[src/rtl/sha256_padder.sv]
// SHA-256 message padder: forwards message bytes, then 0x80, zero fill and the
// 64-bit big-endian bit length, so the output is always whole 64-byte blocks.
//
// state   | meaning
// IDLE    | no message in flight, counters cleared, waiting for first byte or msg_empty
// MSG     | forwarding message bytes
// PAD80   | loading the 0x80 terminator
// ZERO    | loading zero fill up to position 55
// LEN     | loading the 8 length bytes, MSB first
// FLUSH   | waiting for the final byte to leave the output register
module sha256_padder (
  input  logic       clk,
  input  logic       rst,
  input  logic       msg_empty,
  input  logic [7:0] msg_data,
  input  logic       msg_valid,
  input  logic       msg_last,
  output logic       msg_ready,
  output logic [7:0] out_data,
  output logic       out_valid,
  output logic       out_first,
  output logic       out_last,
  input  logic       out_ready,
  output logic       busy
);

  typedef enum logic [2:0] {
    S_IDLE,
    S_MSG,
    S_PAD80,
    S_ZERO,
    S_LEN,
    S_FLUSH
  } state_t;

  state_t      state;
  logic [60:0] byte_cnt;
  logic [5:0]  pos;
  logic [2:0]  len_idx;
  logic        first_pend;

  logic        reg_free;
  logic        out_xfer;
  logic        in_xfer;
  logic [5:0]  next_pos;
  logic [63:0] len_bits;
  logic [63:0] len_shift;
  logic [7:0]  len_byte;

  assign reg_free  = !out_valid || out_ready;
  assign out_xfer  = out_valid && out_ready;
  assign msg_ready = ((state == S_IDLE) || (state == S_MSG)) && reg_free;
  assign in_xfer   = msg_valid && msg_ready;
  assign busy      = (state != S_IDLE);

  // Position the next loaded byte will occupy; a pending byte always leaves
  // before the new one, so this does not depend on out_ready.
  assign next_pos  = pos + {5'b0, out_valid};

  assign len_bits  = {byte_cnt, 3'b000};
  assign len_shift = len_bits << {len_idx, 3'b000};
  assign len_byte  = len_shift[63:56];

  always_ff @(posedge clk) begin
    if (rst) begin
      state      <= S_IDLE;
      byte_cnt   <= '0;
      pos        <= '0;
      len_idx    <= '0;
      first_pend <= 1'b0;
      out_data   <= 8'h00;
      out_valid  <= 1'b0;
      out_first  <= 1'b0;
      out_last   <= 1'b0;
    end else begin
      if (out_xfer) begin
        out_valid <= 1'b0;
        pos       <= pos + 6'd1;
      end
      case (state)
        S_IDLE: begin
          byte_cnt   <= '0;
          pos        <= '0;
          len_idx    <= '0;
          first_pend <= 1'b0;
          if (in_xfer) begin
            out_data  <= msg_data;
            out_valid <= 1'b1;
            out_first <= 1'b1;
            out_last  <= 1'b0;
            byte_cnt  <= 61'd1;
            state     <= msg_last ? S_PAD80 : S_MSG;
          end else if (msg_empty) begin
            first_pend <= 1'b1;
            state      <= S_PAD80;
          end
        end
        S_MSG: begin
          if (in_xfer) begin
            out_data  <= msg_data;
            out_valid <= 1'b1;
            out_first <= 1'b0;
            byte_cnt  <= byte_cnt + 61'd1;
            if (msg_last) state <= S_PAD80;
          end
        end
        S_PAD80: begin
          if (reg_free) begin
            out_data   <= 8'h80;
            out_valid  <= 1'b1;
            out_first  <= first_pend;
            first_pend <= 1'b0;
            state      <= (next_pos == 6'd55) ? S_LEN : S_ZERO;
          end
        end
        S_ZERO: begin
          if (reg_free) begin
            out_data  <= 8'h00;
            out_valid <= 1'b1;
            out_first <= 1'b0;
            if (next_pos == 6'd55) state <= S_LEN;
          end
        end
        S_LEN: begin
          if (reg_free) begin
            out_data  <= len_byte;
            out_valid <= 1'b1;
            out_first <= 1'b0;
            len_idx   <= len_idx + 3'd1;
            if (len_idx == 3'd7) begin
              out_last <= 1'b1;
              state    <= S_FLUSH;
            end
          end
        end
        S_FLUSH: begin
          if (out_xfer) begin
            out_last <= 1'b0;
            state    <= S_IDLE;
          end
        end
        default: state <= S_IDLE;
      endcase
    end
  end

endmodule

[config.mk]
export PLATFORM = ihp-sg13g2
export DESIGN_NAME = sha256_padder
export DESIGN_NICKNAME = d
export VERILOG_FILES = /design/src/rtl/sha256_padder.sv
export SDC_FILE = /design/constraint.sdc
export NUM_CORES = 1
export LEC_CHECK = 0
export CORE_MARGIN = 20
export CORE_UTILIZATION = 30
export DETAILED_ROUTE_END_ITERATION = 16
export DONT_BUFFER_PORTS = 1
export PLACE_DENSITY = 0.43
export SYNTH_ARGS = -nofsm -noshare
export SYNTH_HDL_FRONTEND = slang
export SYNTH_SLANG_ARGS = --single-unit
[constraint.sdc]
create_clock -name clk -period 1.7 [get_ports clk]
set_input_delay 0.425 -clock clk [delete_from_list [all_inputs] [get_ports clk]]
set_output_delay 0.425 -clock clk [all_outputs]
set_load 0.01 [all_outputs]
==> results.md, run 1 <==
- Crit Path Max Fanout: 8
- Crit path required time: ~1.9 ns
- P_int: approximately 0.0045 W
- Fin crit share: 93.6%
- Port Buf Inserts: 0
- Share of post-route cells with drive strength above 1: ~3.4%
- R2R cell count: 6
- CP most frequent cell: or4_1
- Vias in the first global route: 4,826
- Hold depth: 1
- Status: finished, violations left
- Layout Cells excl Fill: 755
- Slowest cell on crit path: or4_1
- Die X: 221 µm
- Maximum clock rate: 628 MHz
- Slew @ Worst Pin: 0.404 ns
- Clk slew on worst S/H paths: around 0.030 ns
- Core Box Area: about 32,000 µm²
- Final setup fails: 0
- TritonCTS Buffers: 17
- Sum Neg Setup Slack: 0 ns
- Root Buffer: buf_8
- Iteration-0 DRC Markers: 214
- Hold slack: 0.174 ns
- Synth Instances: 623
- Failing checks: fanout limit
- Min-delay src: rst
- Final setup margin: roughly 0.11 ns
- Register bit total from synthesis: 85
- Comb pwr share: 13.9%
- Congestion Overflow GR: 0
- CP max stage delay: 0.31 ns
- Sequential area share after synthesis: between 40 and 50%
- DIE AREA: 49,000 µm²
- DP Wirelength: 17.0 mm
- WP data arrival: 1.77 ns
- Setup WS pre-CTS: approximately 0.12 ns
- # DRC: 0
- FP Rows: 47
- Clock tree buffer depth: 2
- Hold buffer count at CTS: 0
- Startpoint Class: flip-flop
- Reg2Reg Setup Slack: 0.11 ns
- Avg Cell Area, Syn: about 16 µm²
- Routability cong.: 0.453
- # fillers: 2,106
- Hold endpoint: out_first$_SDFFE_PP0P_
- Vias: 4,756
- Netlist cell types: 33
- Worst setup path class: flip-flop to flip-flop
- Placed Cells: 727
- Die H: 221 µm
- Max-fanout violation count: 1
- Switching portion of total power: 22.8%
- Max-Cap Viols: 0
- Layout area overhead: 15.2%
- I/O Pins: 27
- Sequential Power Share: 49.8%
- Rel. slew slack: 83.9%
- Final hold vios: 0
- Initial antenna violation count: 0
- Fin nets: 760
- CTS tree: done
- Largest net degree at the start of global routing: 17
- Post-CTS setup buffers: 0
- Fin crit period: about 1.6 ns
- Tap Cells: 0
- Clock power share: a little over a third
- Worst hold path class: primary input to flip-flop
- Initial Util: 30.7%
- CP cell instances: nand4_1 > or4_1 > or4_1 > buf_1 > nor4_1 > o21ai_1
- Htree depth: 4
- First-pass GRT wire length: around 34 mm
- RSZ-0062 raised after global routing: no
- GRT Total Usage: 6.16%
- CTS Sinks: 85
- Post-Place Cell Area: about 11,000 µm²
- R2r startpoint: byte_cnt[13]$_SDFFE_PP0P_
- Post-route ant nets: 0
- Psw: 0.00133 W
- Synth warnings: 1
- DR WL/cell: 28.7 µm
- PostCTS Resize Cnt: 0
- Endpoint type of the worst setup path: flip-flop
- First-pass iteration count of the detailed router: 4
- Mapped Area: about 9900 µm²
- Fin area: 11,400 µm²
- PwrDens: 515 nW/µm²
- Clk_skew: roughly 0.0094 ns
- Leakage dissipation: between 1000 and 1500 nW
- Vias/cell: about 6.3
- Worst vdd rail ir drop: 13.8 mV
- DRT Wirelength: 21.7 mm
- R2R Path End: byte_cnt[54]$_SDFFE_PP0P_
- Slew Viols, Final: 0
- Worst-skew pair later-pin latency: slightly above 0.3 ns
- Antenna cells: 0
[Yosys cell counts, drive strengths merged]
master / instances / area [µm²]
a21o: 6 / 76.2
a21oi: 39 / 354
a221oi: 4 / 58.1
a22oi: 14 / 152
and2: 17 / 154
and3: 2 / 25.4
and4: 9 / 131
buf: 61 / 550
dfrbpq: 85 / 4160
inv: 20 / 109
mux2: 21 / 381
mux4: 13 / 495
nand2: 42 / 305
nand2b: 10 / 90.7
nand3: 45 / 408
nand3b: 7 / 88.9
nand4: 28 / 305
nor2: 56 / 410
nor2b: 19 / 172
nor3: 9 / 81.6
nor4: 19 / 218
o21ai: 37 / 336
or2: 8 / 72.6
or3: 10 / 127
or4: 16 / 232
tiehi: 1 / 7.26
xnor2: 7 / 102
xor2: 18 / 261
[how the worst max path moves through the flow]
| stage | startpoint | end | cells after the start |
|---|---|---|---|
| floorplan | msg_valid | byte_cnt[53]$_SDFFE_PP0P_ | 7 |
| global placement | byte_cnt[13]$_SDFFE_PP0P_ | byte_cnt[54]$_SDFFE_PP0P_ | 6 |
| detailed placement | byte_cnt[9]$_SDFFE_PP0P_ | byte_cnt[54]$_SDFFE_PP0P_ | 6 |
| CTS | state[0]$_SDFFE_PP0P_ | busy | 5 |
| global route | state[0]$_SDFFE_PP0P_ | busy | 5 |
| finish | byte_cnt[13]$_SDFFE_PP0P_ | byte_cnt[54]$_SDFFE_PP0P_ | 6 |
[area by class of cell]
type                            instances  area, µm²  share of cell area [%]
Multi-Input combinational cell        456       5040                    44.3
Sequential cell                        85       4160                    36.6
Clock buffer                           17        749                    6.60
Timing Repair Buffer                   81        626                    5.51
Tie cell                               85        617                    5.43
Inverter                               20        109                   0.958
Clock inverter                         11       59.9                   0.527
[worst max-delay path: cells and delay by family, from the launching register on]
| family | cells | cell delay (ns) |
|---|---|---|
| simple gates | 4 | 0.96 |
| flops | 1 | 0.22 |
| buf+inv | 1 | 0.17 |
| compound gates | 1 | 0.11 |
[routing by layer]
layer	up-vias	GRT usage [%]	wire, µm
Metal1	2478	-	-
Metal2	2197	15.1	11400
Metal3	81	9.99	9680
Metal4	0	0.0816	646
Metal5	-	0	0
[sequential cells by signal, summed over array words and instances, names as in the netlist]
| register | cells |
|---|---|
| byte_cnt | 61 |
| out_valid | 1 |
| first_pend | 1 |
| len_idx | 3 |
| pos | 6 |
| out_first | 1 |
| out_last | 1 |
| state | 3 |
| out_data | 8 |
[power groups by stage]
| stage | logic (W) | clock network, W | registers [W] |
|---|---|---|---|
| global placement | 0.000806 | 0 | 0.00294 |
| floorplan | 0.000584 | 0 | 0.00290 |
| detailed placement | 0.000815 | 0 | 0.00294 |
| finish | 0.000815 | 0.00212 | 0.00291 |
| global route | 0.000924 | 0.00226 | 0.00292 |
| CTS | 0.000820 | 0.00218 | 0.00291 |
[cell families (layout without fill, tap and decap cells)]
logic type,after synthesis,count (layout),synth area share [%]
xor gates and xnor gates,25,25,3.68
other,1,85,0.0736
and+or+nand+nor,297,297,28.6
buffers and inverters,81,129,6.68
AOI/OAI and AO/OA,100,100,9.89
DFF,85,85,42.2
muxes,34,34,8.88
[through the flow]
step / utilization (%) / total power, W
after CTS: 35.3 / 0.00591
after floorplan: - / 0.00348
after global routing: 35.3 / 0.00611
final: 35.3 / 0.00585
after global placement: 32.8 / 0.00374
after detailed placement: 32.8 / 0.00375
[cell usage in the layout (no fill, tap or decap), types with 13 or more instances in the layout]
cell type / n
and2_1: 17
buf_16: 16
inv_1: 31
mux4_1: 13
mux2_1: 21
xor2_1: 18
nand4_1: 28
nand2_1: 42
o21ai_1: 37
tiehi: 85
a22oi_1: 14
buf_1: 74
nor4_1: 18
a21oi_1: 39
dfrbpq_1: 85
or4_1: 16
nand3_1: 45
nor2_1: 55
nor2b_1: 19
Power figures use the tool's default switching activity.
==> run 2, diff against run 1 <==
Settings changed: ABC_AREA set to 1.
==> run 2 against run 1 <==
Effect of this change: the run ends with fanout limit, setup timing unresolved; global-route usage increased by 0.16 points; die area decreased by 6.5%; critical path depth increased by 10; via count up 3.7%.
==> results.md, run 2 <==
- Status: finished, violations left
- Failing checks: fanout limit, setup timing
- Initial Util: 30.7% (+0.034 points)
- DP Wirelength: 16.6 mm (-2.5%)
- Metal4 wire length: 541 µm (-16%)
- Synth warnings: 1 (unchanged)
- Sum Neg Setup Slack: -0.297 ns (-0.297 ns)
- Metal3 routed WL: 9.55 mm (-1.3%)
- Clock tree buffer depth: 2 (unchanged)
- Htree depth: 4 (unchanged)
- Root Buffer: buf_8
- DR WL/cell: 23.9 µm (-17%)
- CTS tree: done
- CP max stage delay: 0.19 ns (-0.12 ns)
- Vias in the first global route: 4,986 (+3.3%)
- Mapped Area: 9080 µm² (-8.0%)
- GRT Total Usage: 6.32% (+0.16 points)
- Post-Place Cell Area: 10,300 µm² (-2.6%)
- Antenna cells: 0 (unchanged)
- Slew Viols, Final: 0 (unchanged)
- Slew @ Worst Pin: 0.249 ns (-0.155 ns)
- Largest registers: byte_cnt x61, out_data x8, pos x6
- Slowest cell on crit path: dfrbpq_2
- Congestion Overflow GR: 0 (unchanged)
- Vias: 4,934 (+3.7%)
- Most common cell in the netlist: inv_1
- Final hold vios: 0 (unchanged)
- Most frequent cells in the layout: buf_1, inv_1, tiehi, nand2_1, a21oi_1
- Clk_skew: 0.0141 ns (+0.00469 ns)
- RSZ-0062 raised after global routing: yes
- Hold buffer count at CTS: 0 (unchanged)
- Final setup margin: -0.0693 ns (-0.178 ns)
- Largest register by flop count: byte_cnt
- Top-area cell type share of the netlist area: 45.9% (+3.7 points)
- Worst-skew pair later-pin latency: 0.31 ns (about the same)
- Worst hold path class: primary input to flip-flop
- Synth Flop Type: dfrbpq_1
- Largest register FFs: 61 (unchanged)
- Initial antenna violation count: 0 (unchanged)
- Clk slew on worst S/H paths: 0.03 ns (about the same)
- Total power: 0.00635 W (+8.6%)
- Area contributors post-synth: dfrbpq_1, a21oi_1, nand2_1
- Clock power share: 33.4% (-2.9 points)
- Tap Cells: 0 (unchanged)
- Iteration-0 DRC Markers: 264 (+23%)
- Netlist cell types: 31 (-6.1%)
- Die X: 214 µm (-3.3%)
- Avg Cell Area, Syn: 13.6 µm² (-14%)
- DRT Wirelength: 21.2 mm (-2.1%)
- Port Buf Inserts: 0 (unchanged)
- CP cell instances: nand2_2 > buf_2 > inv_2 > nand4_1 > nor2_1 > nand3_1 > inv_1 > nand3_1 > nor2_2 > nand4_1 > buf_2 > nor4_2 > nand3_1 > nor2b_1 > nor2_1 > nor2_1
- Fin nets: 892 (+17%)
- Vias/cell: 5.56 (-12%)
- I/O Pins: 27 (unchanged)
- Final setup fails: 10 (+10)
- DIE AREA: 45,800 µm² (-6.5%)
- Sequential area share after synthesis: 45.9% (+3.7 points)
- Register bit total from synthesis: 85 (unchanged)
- Max-Cap Viols: 0 (unchanged)
- Crit Path Max Fanout: 3 (-5)
- Uppermost layer routed: Metal5
- Comb pwr share: 18.8% (+4.9 points)
- TritonCTS Buffers: 17 (unchanged)
- Switching portion of total power: 25.5% (+2.8 points)
- Leakage dissipation: 1160 nW (-13%)
- Fin crit share: 104% (+10 points)
- Fin crit period: 1.77 ns (+0.178 ns)
- Crit path required time: 1.88 ns (about the same)
- Die H: 214 µm (-3.3%)
- First-pass GRT wire length: 32.8 mm (-2.8%)
- FP Rows: 45 (-4.3%)
- Yosys top cell by area: dfrbpq_1
- Worst vdd rail ir drop: 10.4 mV (-25%)
- Routability cong.: 0.458 (+1.1%)
- Core Box Area: 29,600 µm² (-8.1%)
- PwrDens: 548 nW/µm² (+6.4%)
- Maximum clock rate: 565 MHz (-10%)
- Largest net degree at the start of global routing: 29 (+12)
- Share of post-route cells with drive strength above 1: 16.0% (+13 points)
- Fin area: 11,600 µm² (+2.0%)
- WP data arrival: 1.95 ns (+0.18 ns)
- Metal2 Wirelength: 11.1 mm (-2.0%)
- Psw: 0.00162 W (+22%)
- First-pass iteration count of the detailed router: 4 (unchanged)
- # DRC: 0 (unchanged)
- Worst setup path class: flip-flop to flip-flop
- Post-route ant nets: 0 (unchanged)
- Endpoint type of the worst setup path: flip-flop
- Synth cell count leaders: inv_1, dfrbpq_1, nand2_1, a21oi_1, nor2_1
- Layout area overhead: 27.7%
- Synth Instances: 667 (+7.1%)
- Max-fanout violation count: 1 (unchanged)
- CTS Sinks: 85 (unchanged)
- Sequential Power Share: 47.8% (-2.0 points)
- Rel. slew slack: 90.1% (+6.2 points)
- Commonest non-fill, non-tap cell in the layout: buf_1
- P_int: 0.00473 W (+4.7%)
- Startpoint Class: flip-flop
run 2: cell types whose count changed in the layout (fill, tap and decap cells not counted), moves of 17 or more:
cell	before	now
inv_1	31	101
a21oi_1	39	74
nand2_2	0	25
nor3_1	9	37
nor2_2	1	22
xor2_1	18	1
buf_1	74	105
mux2_1	21	1
nand4_1	28	7
nand2_1	42	74
run 2: layer usage:
| layer | up-vias | global-route usage [%] |
|---|---|---|
| Metal5 | - | 0 |
| Metal1 | 2637 | - |
| Metal3 | 99 | 10.5 |
| Metal4 | 2 | 0.244 |
| Metal2 | 2196 | 15.0 |
run 2: final cells by class:
| type | count | area (µm²) |
|---|---|---|
| sequential | 85 | 4190 |
| fill | 1931 | 18000 |
| timing repair buffer | 132 | 1070 |
| inverter | 99 | 559 |
| clock buffer | 17 | 749 |
| multi-input combinational | 458 | 4350 |
| clock inverter | 11 | 59.9 |
| tie | 85 | 617 |
run 2: power groups by stage:
| stage | combinational [W] | sequential, W | clock (W) |
|---|---|---|---|
| after floorplan | 0.000756 | 0.00302 | 0 |
| after global placement | 0.00118 | 0.00306 | 0 |
| after detailed placement | 0.00118 | 0.00307 | 0 |
| after CTS | 0.00119 | 0.00304 | 0.00217 |
| after global routing | 0.00136 | 0.00305 | 0.00225 |
| final | 0.00120 | 0.00303 | 0.00212 |
run 2: stage by stage:
| stage | worst slack, ns | hold slack (ns) | instances | utilization [%] |
|---|---|---|---|---|
| 2_1_floorplan | 0.0864 | 0.273 | 751 | - |
| 3_3_place_gp | -0.0163 | 0.297 | 829 | 34.8 |
| 3_5_place_dp | -0.0504 | 0.306 | 829 | 34.8 |
| 4_1_cts | -0.0227 | 0.173 | 861 | 37.7 |
| 5_1_grt | -0.239 | 0.157 | 887 | 39.2 |
| 6_report | -0.0693 | 0.174 | 887 | 39.2 |
run 2: final timing paths:
| path | from | to | slack [ns] | depth (start not counted) |
|---|---|---|---|---|
| worst max-delay path | byte_cnt[1]$_SDFFE_PP0P_ | byte_cnt[23]$_SDFFE_PP0P_ | -0.07 | 16 |
| worst min-delay path | rst | first_pend$_SDFFE_PP0P_ | 0.17 | 1 |
| worst min register to register | byte_cnt[57]$_SDFFE_PP0P_ | byte_cnt[57]$_SDFFE_PP0P_ | 0.31 | 2 |
| worst max register to register | byte_cnt[1]$_SDFFE_PP0P_ | byte_cnt[23]$_SDFFE_PP0P_ | -0.07 | 16 |
run 2: cells by family (layout without fill, tap and decap cells):
kind of cell / count (synthesis) / in the layout / synth area share [%]
xor+xnor: 1 / 1 / 0.160
mux: 2 / 2 / 0.420
flops: 85 / 85 / 45.9
other cells: 1 / 85 / 0.0799
simple gates: 307 / 307 / 29.3
compound gates: 148 / 148 / 16.1
buf+inv: 123 / 259 / 8.03
run 2: what timing repair did:
| item | 4_1_cts | 5_1_grt |
|---|---|---|
| setup buffers | 4 | 29 |
| resized for setup | 8 | 71 |
| pin swaps | 3 | 25 |
| hold endpoints to repair | 0 | 0 |
| setup endpoints to repair | 23 | 42 |
run 2: critical path, delay by kind of cell, from the launching register on:
kind | cells | cell delay (ns)
buffers and inverters | 4 | 0.28
and+or+nand+nor | 12 | 1.18
DFF | 1 | 0.19
